$ cat config.mk
export PLATFORM = asap7
export DESIGN_NAME = ssd_digit_sequencer
export DESIGN_NICKNAME = d
export VERILOG_FILES = /design/src/rtl/ssd_pkg.sv /design/src/rtl/ssd_tick_gen.sv /design/src/rtl/ssd_digit_sequencer.sv
export SDC_FILE = /design/constraint.sdc
export NUM_CORES = 1
export LEC_CHECK = 0
export BUFFER_PORTS_ARGS = -buffer_cell BUFx2_ASAP7_75t_R
export CORE_AREA = 1.2 1.2 9 9.2
export CORNER = TC
export DETAILED_ROUTE_END_ITERATION = 8
export DIE_AREA = 0 0 10.2 10.4
export GPL_TIMING_DRIVEN = 0
export PLACE_DENSITY = 0.78
export SLEW_MARGIN = 10
export SYNTH_ARGS = -nofsm -noshare
export SYNTH_HDL_FRONTEND = slang
export SYNTH_SLANG_ARGS = --single-unit
$ cat constraint.sdc
# times in ps, capacitances in fF
create_clock -name clk -period 290 [get_ports clk]
set_clock_uncertainty 20 [all_clocks]
set_input_delay 29 -clock clk [delete_from_list [all_inputs] [get_ports clk]]
set_output_delay 29 -clock clk [all_outputs]
set_load 5 [all_outputs]
$ cat src/rtl/ssd_pkg.sv
// Shared types and constants for the seven-segment digit sequencer.
package ssd_pkg;

    localparam int unsigned SEL_W      = 3;
    localparam int unsigned MAX_DIGITS = 8;

    typedef logic [SEL_W-1:0] sel_t;

    typedef enum logic [1:0] {
        StIdle,
        StRun,
        StPaused
    } state_e;

    typedef struct packed {
        sel_t sel;
        logic wrapped;
    } step_t;

    // One up/down step within 0..last, flagging when the range end is crossed.
    function automatic step_t next_sel(input sel_t cur, input logic down, input sel_t last);
        step_t res;
        if (down) begin
            res.wrapped = (cur == '0);
            res.sel     = res.wrapped ? last : cur - sel_t'(1);
        end else begin
            res.wrapped = (cur == last);
            res.sel     = res.wrapped ? '0 : cur + sel_t'(1);
        end
        return res;
    endfunction

endpackage

$ cat src/rtl/ssd_tick_gen.sv
// Prescaler: counts 0..TICK_DIV-1 while enabled and pulses tick_o on the last count.
module ssd_tick_gen #(
    parameter int unsigned TICK_DIV = 50000000
) (
    input  logic clk,
    input  logic rst_n,
    input  logic en,
    input  logic clr,
    output logic tick_o
);

    localparam int unsigned CntW = $clog2(TICK_DIV);
    localparam logic [CntW-1:0] LastCnt = CntW'(TICK_DIV - 1);

    logic [CntW-1:0] cnt_q, cnt_d;

    assign tick_o = en && (cnt_q == LastCnt);

    always_comb begin
        cnt_d = cnt_q;
        if (clr) begin
            cnt_d = '0;
        end else if (en) begin
            cnt_d = tick_o ? '0 : cnt_q + CntW'(1);
        end
    end

    always_ff @(posedge clk or negedge rst_n) begin
        if (!rst_n) begin
            cnt_q <= '0;
        end else begin
            cnt_q <= cnt_d;
        end
    end

endmodule

$ cat src/rtl/ssd_digit_sequencer.sv
// Steps a digit index for a multiplexed SSD decoder, with start/pause/single-step
// control and an optional stop at the end of the digit range.
module ssd_digit_sequencer
    import ssd_pkg::*;
#(
    parameter int unsigned TICK_DIV   = 50000000,
    parameter int unsigned NUM_DIGITS = 8,
    parameter int unsigned LOOP       = 1
) (
    input  logic             clk,
    input  logic             rst_n,
    input  logic             start,
    input  logic             pause,
    input  logic             step,
    input  logic             dir,
    output logic [SEL_W-1:0] selector_out,
    output logic             running,
    output logic             tick,
    output logic             wrap_pulse
);

    localparam sel_t LastSel = sel_t'(NUM_DIGITS - 1);

    state_e state_q, state_d;
    sel_t   sel_q, sel_d;
    logic   tick_q, tick_d;
    logic   wrap_q, wrap_d;
    logic   start_q, step_q;

    logic  start_rise, step_rise;
    logic  presc_en, presc_clr, presc_tick;
    logic  do_step;
    step_t nxt;

    ssd_tick_gen #(
        .TICK_DIV (TICK_DIV)
    ) u_tick_gen (
        .clk    (clk),
        .rst_n  (rst_n),
        .en     (presc_en),
        .clr    (presc_clr),
        .tick_o (presc_tick)
    );

    always_comb begin
        start_rise = start & ~start_q;
        step_rise  = step & ~step_q;
        nxt        = next_sel(sel_q, dir, LastSel);
        state_d    = state_q;
        sel_d      = sel_q;
        tick_d     = 1'b0;
        wrap_d     = 1'b0;
        presc_en   = 1'b0;
        presc_clr  = 1'b0;
        do_step    = 1'b0;

        if (start_rise) begin
            state_d   = StRun;
            presc_clr = 1'b1;
            sel_d     = dir ? LastSel : '0;
        end else begin
            unique case (state_q)
                StIdle: presc_clr = 1'b1;
                StRun: begin
                    // Pause outranks a prescaler step landing in the same cycle.
                    if (pause) begin
                        state_d = StPaused;
                    end else begin
                        presc_en = 1'b1;
                        do_step  = presc_tick;
                    end
                end
                StPaused: begin
                    if (!pause) begin
                        state_d = StRun;
                    end else begin
                        do_step = step_rise;
                    end
                end
                default: state_d = StIdle;
            endcase
        end

        if (do_step) begin
            tick_d = 1'b1;
            wrap_d = nxt.wrapped;
            // Without looping, the wrapping step holds the last digit and stops.
            if (nxt.wrapped && (LOOP == 0)) begin
                state_d = StIdle;
            end else begin
                sel_d = nxt.sel;
            end
        end
    end

    always_ff @(posedge clk or negedge rst_n) begin
        if (!rst_n) begin
            state_q <= StIdle;
            sel_q   <= '0;
            tick_q  <= 1'b0;
            wrap_q  <= 1'b0;
            start_q <= 1'b0;
            step_q  <= 1'b0;
        end else begin
            state_q <= state_d;
            sel_q   <= sel_d;
            tick_q  <= tick_d;
            wrap_q  <= wrap_d;
            start_q <= start;
            step_q  <= step;
        end
    end

    assign selector_out = sel_q;
    assign running      = (state_q == StRun);
    assign tick         = tick_q;
    assign wrap_pulse   = wrap_q;

endmodule

==> results of run 1 <==
[through the flow]
| stage | util | instances | hold WS (ps) | TNS [ps] |
|---|---|---|---|---|
| floorplan | - | 257 | -12.16 | -489.6 |
| global placement | 0.5949 | 326 | 15.90 | -806.6 |
| detailed placement | 0.5949 | 326 | 15.88 | -846.2 |
| CTS | 0.6489 | 361 | 0.2182 | -692.5 |
| global route | 0.6651 | 371 | -0.01548 | -795.5 |
| finish | 0.6651 | 371 | 1.336 | -707.0 |
[repair_timing]
action | CTS | global route
setup endpoints to repair | 30 | 30
setup buffers | 16 | 9
gates cloned | 1 | 2
hold endpoints to repair | 39 | 0
resized for setup | 4 | 5
hold buffers | 10 | 0
pin swaps | 16 | 18
[critical path, delay by kind of cell, from the launching register on]
kind	cells	cell delay, ps
simple gates	3	159
flops	1	76
buf+inv	2	38
compound gates	1	25
[worst paths after layout]
kind	to	slack (ps)
setup / recovery	u_tick_gen.cnt_q[22]	-45
hold / removal	state_q[1]	1
setup reg to reg	u_tick_gen.cnt_q[22]	-45
hold reg to reg	u_tick_gen.cnt_q[10]	41
max in group asynchronous	u_tick_gen.cnt_q[6]	199
min in group asynchronous	u_tick_gen.cnt_q[2]	8
[where the power goes]
part / switching (W) / internal, W / total (W)
clock network: 0.0000470 / 0.0000439 / 0.0000909
logic: 0.0000480 / 0.0000377 / 0.0000857
registers: 0.00000484 / 0.0000908 / 0.0000957
[flip-flops by register name, summed over array words and instances, names as in the netlist]
| register | cells |
|---|---|
| u_tick_gen.cnt_q | 26 |
| selector_out | 3 |
| state_q | 2 |
| step_q | 1 |
| wrap_pulse | 1 |
| tick | 1 |
| start_q | 1 |
[layout make-up]
type / instances / area (sq um) / area share
well taps: 58 / 1.691 / 0.04206
inverters: 24 / 1.050 / 0.02611
plain buffers: 9 / 1.021 / 0.02538
tie cells: 35 / 1.531 / 0.03807
repair buffers: 48 / 4.053 / 0.1008
clock buffers: 8 / 0.7873 / 0.01958
multi-input cells: 154 / 16.81 / 0.4181
flip-flops and latches: 35 / 13.27 / 0.3299
[routing by layer]
metal | vias to the layer above | track usage | share of wire
M1 | 944 | - | -
M2 | 1357 | 0.1655 | 0.36
M3 | 168 | 0.1485 | 0.52
M4 | 15 | 0.01681 | 0.10
M5 | 0 | 0.01478 | 0.018
M6 | 0 | 0 | 0
M7 | - | 0 | 0
[cells by family after synthesis]
group           count (synthesis)  share of synthesized area
compound gates                 39                     0.1586
xor+xnor                        7                    0.03576
buf+inv                        34                    0.06511
flops                          35                     0.4172
other cells                     1                   0.001376
simple gates                  107                     0.3219
[layout by cell type (no fill, tap or decap), types with 4 or more instances in the layout]
cell and instances:
INVx1 24, OAI21x1 8, AND4x1 5, OR3x1 17, DFFASRHQNx1 35, NAND2x1 11, AND2x4 4, AO21x1 8
OA21x2 5, NOR2x1 7, BUFx2 29, TIEHIx1 35, OR5x1 9, XNOR2x2 4, BUFx3 26, AND3x1 16
OR4x1 16, AND2x2 8, BUFx6f 7, OR2x2 7
==> results.toml, run 1 <==
[floorplan]
die_x_um = 10.20
die_area_sq_um = 106.1
rows = 29
io-pin-count = 12
core_area_sq_um = 60.46
start_util = 0.5259
die_h_um = 10.40

[placed_design]
io_buffer_count = 11
post-place-ws_ps = -47.68
place_congestion = 0.5162
dpl.hpwl_um = 397
placed_area_sq_um = 35.97

[min_path]
hold_depth = 4
min_path_type = "input port to flop"
holdCritStartpoint = "pause"

[cells_and_area]
final_area_sq_um = 40.21
antenna_cells = 0
drive_gt1_frac = 0.3450
fin_nets = 318
nFillCells = 297
area_delta_synth_final_pct = 26.46

[setup_path]
critPathLaunchType = "flop"
r2r_cells = 6
critical_path_class = "flop to flop"
worstPathRequired_ps = 306
cp_common_cell = "OR5x1"
regToRegStartpoint = "u_tick_gen.cnt_q[9]"
crit_chain = "OR5x1, OR4x1, BUFx6f, OR5x1, INVx1, AO32x1"
arrival_ps = 351
cpPeakStageDelay_ps = 76
worstSetupEndpointType = "flop"
cp_max_fo = 5
startpoint = "u_tick_gen.cnt_q[9]"
crit_slowest_cell = "DFFASRHQNx1"

[outcome]
status = "finished, violations left"
violations = "negative setup slack"

[logic_synthesis]
yosysWarnings = 1
ys_top_cells_by_area = "DFFASRHQNx1 (42%), OR4x1 (5.1%), OR3x1 (4.7%), AND3x1 (4.4%), INVx1 (3.3%)"
async_flop_share = 1.000
synth_cell_types = 36
avgSynthCellArea_sq_um = 0.1426
synth_top_area_share = 0.4172
yosys_most_used_dff = "DFFASRHQNx1"
synth_top_cell_by_area = "DFFASRHQNx1"
yosysSeqAreaShare = 0.4172
synthTopCellsByCount = "DFFASRHQNx1 (35), INVx1 (24), OR3x1 (17)"
ys_ff_latch = 35
syn-cell-area_sq_um = 31.80
synth.most_common_cell = "DFFASRHQNx1"
syn_inst = 223

[clock_tree]
htree_levels = 2
cts_root_buf = "BUFx2"
clockBufferDepth = 2
cts_tree = "built"
clk_pin_slew_worst_paths_ps = 32
clk_latency_ps = 53
cts.sinks = 35
numCtsBuffers = 5

[global_route]
grt_use_total = 0.07120
grt_pass1_vias = 2188
grt_overflow = 0
grt_pass1_wl_um = 994
grt_max_degree = 36

[drt]
via_per_inst = 6.695
dr.first_iter.drc_count = 41
first_pass_iters = 4
totalWireLength_um = 624
ant_nets = 0
m4WireLength_um = 65
wl_m2_um = 223
num_vias = 2484
wl_m3_um = 323
drc = 0
wl_per_cell_um = 1.682

[timing]
final_max_slew_viol_count = 0
max_freq_mhz = 2981
finalWorstSetupSlack_ps = -45.40
tightest_slew_ps = 161.6
rsz0062_at_grt = "yes"
period_needed_ps = 335.4
relSlewSlack = 0.4949
min_period_over_period = 1.157
finalSetupViolations = 24
hold_violations = 0

[pwr]
cellPowerDensity_nw_per_um2 = 6772
total_power_w = 0.0002723
max-vdd-ir-drop_mv = 1.963
p_leak_nw = 31.61

[run]
maxCapViolCount = 0
Power figures use the tool's default switching activity.
==> run 2: changes to the inputs <==
--- a/config.mk
+++ b/config.mk
@@ -6,12 +6,12 @@
 export NUM_CORES = 1
 export LEC_CHECK = 0
 export BUFFER_PORTS_ARGS = -buffer_cell BUFx2_ASAP7_75t_R
-export CORE_AREA = 1.2 1.2 9 9.2
+export CORE_AREA = 1.2 1.2 8.7 8.9
 export CORNER = TC
 export DETAILED_ROUTE_END_ITERATION = 8
-export DIE_AREA = 0 0 10.2 10.4
+export DIE_AREA = 0 0 9.9 10.1
 export GPL_TIMING_DRIVEN = 0
-export PLACE_DENSITY = 0.78
+export PLACE_DENSITY = 0.8
 export SLEW_MARGIN = 10
 export SYNTH_ARGS = -nofsm -noshare
 export SYNTH_HDL_FRONTEND = slang
==> constraint.sdc (replaced) <==
# times in ps, capacitances in fF
create_clock -name clk -period 420 [get_ports clk]
set_clock_uncertainty 20 [all_clocks]
set_input_delay 42 -clock clk [delete_from_list [all_inputs] [get_ports clk]]
set_output_delay 42 -clock clk [all_outputs]
set_load 5 [all_outputs]
==> run 2 against run 1 <==
The run now ends clean; worst hold slack better by 6.9 ps; global-route usage rose by 0.13 points; highest routed layer unchanged; critical path type unchanged; sequential power is 30% lower; critical path depth grew 1.
==> results.toml, run 2 (synthesized netlist as in run 1, its figures left out) <==
[outcome]
status = "completed"

[floorplan]
die_x_um = 9.900
core_area_sq_um = 54.33
rows = 27
die_h_um = 10.10
die_area_sq_um = 99.99
io-pin-count = 12
start_util = 0.5853

[drt]
drc = 0
via_per_inst = 6.841
dr.first_iter.drc_count = 34
num_vias = 2319
first_pass_iters = 2
ant_nets = 0
totalWireLength_um = 563
wl_per_cell_um = 1.661

[timing]
hold_violations = 0
final_max_slew_viol_count = 0
tightest_slew_ps = 151.3
min_period_over_period = 0.8255
relSlewSlack = 0.5273
max_freq_mhz = 2884
rsz0062_at_grt = "no"
finalSetupViolations = 0
period_needed_ps = 346.7
tns_ps = 0

[clock_tree]
clk_latency_ps = 52
cts-hold-fix-buffers = 8
numCtsBuffers = 5
post-cts-setup-buffer-count = 0
cts_root_buf = "BUFx2"
cts.sinks = 35
clk_pin_slew_worst_paths_ps = 33
cts_resized = 0
htree_levels = 2
clockBufferDepth = 2
cts_tree = "built"

[pwr]
cellPowerDensity_nw_per_um2 = 4776
max-vdd-ir-drop_mv = 1.046
p_leak_nw = 25.77

[global_route]
grt_overflow = 0
grt_pass1_wl_um = 941
grt_use_total = 0.07248
grt_pass1_vias = 2097
grt_max_degree = 36

[cells_and_area]
regArea_sq_um = 13.27
layout.cells.non_filler = 339
drive_gt1_frac = 0.2702
nFillCells = 298
largest_reg_flops = 26
fin_nets = 290
layout_common_cells = "DFFASRHQNx1 (35), TIEHIx1 (35), BUFx2 (29)"
final_area_sq_um = 37.11
area_delta_synth_final_pct = 16.69
final_core_util = 0.6830
regMostFlops = "u_tick_gen.cnt_q"
antenna_cells = 0
multi_input_area_sq_um = 16.42

[setup_path]
regToRegStartpoint = "u_tick_gen.cnt_q[0]"
r2r_cells = 7
r2r_end = "u_tick_gen.cnt_q[21]"
ff2ff_setup_slack_ps = 73
arrival_ps = 376
cp_max_fo = 10
worstSetupEndpointType = "flop"
critPathLaunchType = "flop"
critical_path_class = "flop to flop"
worstPathRequired_ps = 449

[placed_design]
placed_area_sq_um = 35.66
dp_cells = 322
io_buffer_count = 11
place_congestion = 0.5244
dpl.hpwl_um = 410.7

[run]
maxCapViolCount = 0

[min_path]
min_path_type = "input port to asynchronous set/reset pin"
[run 2: area by class of cell]
| cell class | count | area share |
|---|---|---|
| sequential | 35 | 0.3576 |
| clock buffer | 8 | 0.02122 |
| inverter | 24 | 0.02829 |
| multi-input combinational | 153 | 0.4424 |
| timing repair buffer | 20 | 0.03929 |
| buffer | 10 | 0.02750 |
| tie | 35 | 0.04126 |
| tap | 54 | 0.04244 |
[run 2: worst max path at each step]
stage | start | end | slack, ps | cells past startpoint
after global routing | u_tick_gen.cnt_q[0] | u_tick_gen.cnt_q[21] | 66 | 7
after CTS | u_tick_gen.cnt_q[0] | u_tick_gen.cnt_q[21] | 75 | 7
after floorplan | u_tick_gen.cnt_q[8] | u_tick_gen.cnt_q[21] | 94 | 8
after detailed placement | u_tick_gen.cnt_q[0] | u_tick_gen.cnt_q[21] | 80 | 7
final | u_tick_gen.cnt_q[0] | u_tick_gen.cnt_q[21] | 73 | 7
after global placement | u_tick_gen.cnt_q[0] | u_tick_gen.cnt_q[21] | 82 | 7
[run 2: metal layers]
layer  track usage  wire [um]
M5         0.01709         11
M6               0          0
M7               0          0
M4         0.01976         43
M3          0.1489        283
M2          0.1667        223
[run 2: where the power goes]
part | switching, W | internal, W | leakage (nW) | total, W
registers | 0.00000419 | 0.0000627 | 5.16 | 0.0000669
logic | 0.0000297 | 0.0000186 | 19.7 | 0.0000483
clock network | 0.0000317 | 0.0000303 | 0.887 | 0.0000620
total | 0.0000656 | 0.000112 | 25.8 | 0.000177
[run 2: through the flow]
stage / hold WS [ps] / setup WS [ps] / total power (W)
global route: 8.052 / 65.70 / 0.0001835
global placement: 28.88 / 81.94 / 0.0001155
CTS: 1.749 / 74.73 / 0.0001775
floorplan: 0.8373 / 94.22 / 0.0001058
finish: 8.279 / 73.27 / 0.0001772
detailed placement: 28.91 / 80.43 / 0.0001156
[run 2: critical path, cell delays in order, from the launching register on]
cell and delay (ps):
DFFASRHQNx1 84, OR4x2 58, OR4x1 43, BUFx6f 24
AO211x2 30, BUFx6f 23, OR4x1 39, AND3x2 19
==> run 3: changes to the inputs <==
--- a/config.mk
+++ b/config.mk
@@ -6,12 +6,12 @@
 export NUM_CORES = 1
 export LEC_CHECK = 0
 export BUFFER_PORTS_ARGS = -buffer_cell BUFx2_ASAP7_75t_R
-export CORE_AREA = 1.2 1.2 8.7 8.9
+export CORE_AREA = 1.2 1.2 9 9.2
 export CORNER = TC
 export DETAILED_ROUTE_END_ITERATION = 8
-export DIE_AREA = 0 0 9.9 10.1
+export DIE_AREA = 0 0 10.2 10.4
 export GPL_TIMING_DRIVEN = 0
-export PLACE_DENSITY = 0.8
+export PLACE_DENSITY = 0.78
 export SLEW_MARGIN = 10
 export SYNTH_ARGS = -nofsm -noshare
 export SYNTH_HDL_FRONTEND = slang
==> constraint.sdc (replaced) <==
# times in ps, capacitances in fF
create_clock -name clk -period 310 [get_ports clk]
set_clock_uncertainty 20 [all_clocks]
set_input_delay 31 -clock clk [delete_from_list [all_inputs] [get_ports clk]]
set_output_delay 31 -clock clk [all_outputs]
set_load 5 [all_outputs]
==> run 3 against run 2 <==
The flow now finishes with violations (negative setup slack); cell area increased by 9.0%; global-route usage increased by 0.30 points; utilization decreased by 1.4 points; non-clock buffer count increased by 32; cell count increased by 11%; critical path depth decreased by 1; largest power group unchanged; highest routed layer unchanged.
==> results.toml, run 3 (synthesized netlist as in run 1, its figures left out) <==
[pwr]
cellPowerDensity_nw_per_um2 = 6141
max-vdd-ir-drop_mv = 2.010
p_leak_nw = 32.31

[floorplan]
rows = 29
io-pin-count = 12
die_h_um = 10.40
die_area_sq_um = 106.1
start_util = 0.5259
die_x_um = 10.20
core_area_sq_um = 60.46

[timing]
period_needed_ps = 326.2
relSlewSlack = 0.7340
hold_violations = 0
min_period_over_period = 1.052
finalSetupViolations = 15
finalWorstSetupSlack_ps = -16.21
max_freq_mhz = 3066
rsz0062_at_grt = "yes"
final_max_slew_viol_count = 0
tns_ps = -146.4
tightest_slew_ps = 85.12

[setup_path]
crit_chain = "BUFx3, OR4x1, OR4x1, OR4x2, AO32x1, AO32x1"
cp_max_fo = 7
path_delay_family = "simple AND/OR/NAND/NOR gates"
critPathBufInv = 1
regToRegStartpoint = "u_tick_gen.cnt_q[13]"
cpPeakStageDelay_ps = 63
crit_slowest_cell = "DFFASRHQNx1"
startpoint = "u_tick_gen.cnt_q[13]"
critical_path_class = "flop to flop"
worstPathRequired_ps = 338
critPathLaunchType = "flop"
arrival_ps = 354
worstSetupEndpointType = "flop"

[drt]
wl_per_cell_um = 1.742
via_per_inst = 6.753
drc = 0
first_pass_iters = 4
totalWireLength_um = 655
dr.first_iter.drc_count = 66
num_vias = 2539
ant_nets = 0

[cells_and_area]
layout.cells.non_filler = 376
regMostFlops = "u_tick_gen.cnt_q"
layout_common_cells = "DFFASRHQNx1 (35), TIEHIx1 (35), BUFx2 (31)"
fin_nets = 323
area_delta_synth_final_pct = 27.14
drive_gt1_frac = 0.3522
largest_reg_flops = 26
antenna_cells = 0

[placed_design]
place_congestion = 0.5187
dp_cells = 326
dpl.hpwl_um = 401.5
io_buffer_count = 11

[clock_tree]
cts.sinks = 35
htree_levels = 2
clockBufferDepth = 2
clk_pin_slew_worst_paths_ps = 33
numCtsBuffers = 5
clk_latency_ps = 52
cts_root_buf = "BUFx2"
cts_tree = "built"

[outcome]
status = "finished, violations left"
violations = "negative setup slack"

[run]
maxCapViolCount = 0

[global_route]
grt_max_degree = 20
grt_pass1_vias = 2214
grt_pass1_wl_um = 1029
grt_overflow = 0
grt_use_total = 0.07545

[min_path]
min_path_type = "input port to flop"
holdCritStartpoint = "pause"
==> run 3: cell types whose count changed in the layout (fill, tap and decap cells not counted) <==
cell,change
BUFx2,+2
BUFx6f,+1
NAND2x2,+1
NAND2x1,-1
AND2x4,+2
AND2x2,-1
BUFx4f,+2
NOR2x1,-1
NOR2x2,+1
BUFx3,+27
==> run 3: path summary, 6_finish.rpt <==
check	end	slack, ps	depth (start not counted)
worst max-delay path	u_tick_gen.cnt_q[22]	-16	6
worst min-delay path	state_q[1]	3	4
worst max register to register	u_tick_gen.cnt_q[22]	-16	6
worst min register to register	u_tick_gen.cnt_q[22]	53	2
max in group asynchronous	u_tick_gen.cnt_q[17]	171	5
min in group asynchronous	u_tick_gen.cnt_q[6]	10	4
==> run 3: power breakdown <==
group          switching, W  internal (W)   total, W
registers        0.00000471     0.0000850  0.0000897
clock network     0.0000436     0.0000410  0.0000846
logic             0.0000436     0.0000303  0.0000739
total             0.0000919      0.000156   0.000248
==> run 3: layout make-up <==
| cell class | count | area [sq um] |
|---|---|---|
| multi-input combinational | 154 | 16.74 |
| tap | 58 | 1.691 |
| inverter | 24 | 1.050 |
| clock buffer | 8 | 0.7873 |
| tie | 35 | 1.531 |
| fill | 308 | 20.03 |
| timing repair buffer | 53 | 4.447 |
| buffer | 9 | 0.9185 |
| sequential | 35 | 13.27 |
==> run 3: worst min-delay path, delay by kind of cell <==
family / cells / cell delay, ps
simple gates: 1 / 11
buf+inv: 3 / 51
==> run 3: per-layer routing <==
metal  wire length, um  GRT usage
M2                 227     0.1727
M3                 347     0.1577
M4                  66    0.01916
M5                  14    0.01673
M6                   0          0
M7                   0          0
==> run 3: timing repair <==
item / 4_1_cts / 5_1_grt
gates cloned: 2 / 0
pin swaps: 7 / 23
hold buffers: 12 / 0
gates resized for setup: 5 / 4
setup buffers: 16 / 13
endpoints found under the setup margin: 27 / 30
hold endpoints to repair: 39 / 0
==> run 3: through the flow <==
stage,power [W],hold slack (ps),instance area (sq um),util,setup WS (ps)
floorplan,0.0001435,-10.16,33.30,-,-14.76
global placement,0.0001567,17.95,35.79,0.5920,-26.31
detailed placement,0.0001568,17.89,35.79,0.5920,-26.23
CTS,0.0002455,1.843,39.28,0.6496,-23.19
global route,0.0002569,2.382,40.43,0.6687,-19.51
finish,0.0002483,3.347,40.43,0.6687,-16.21
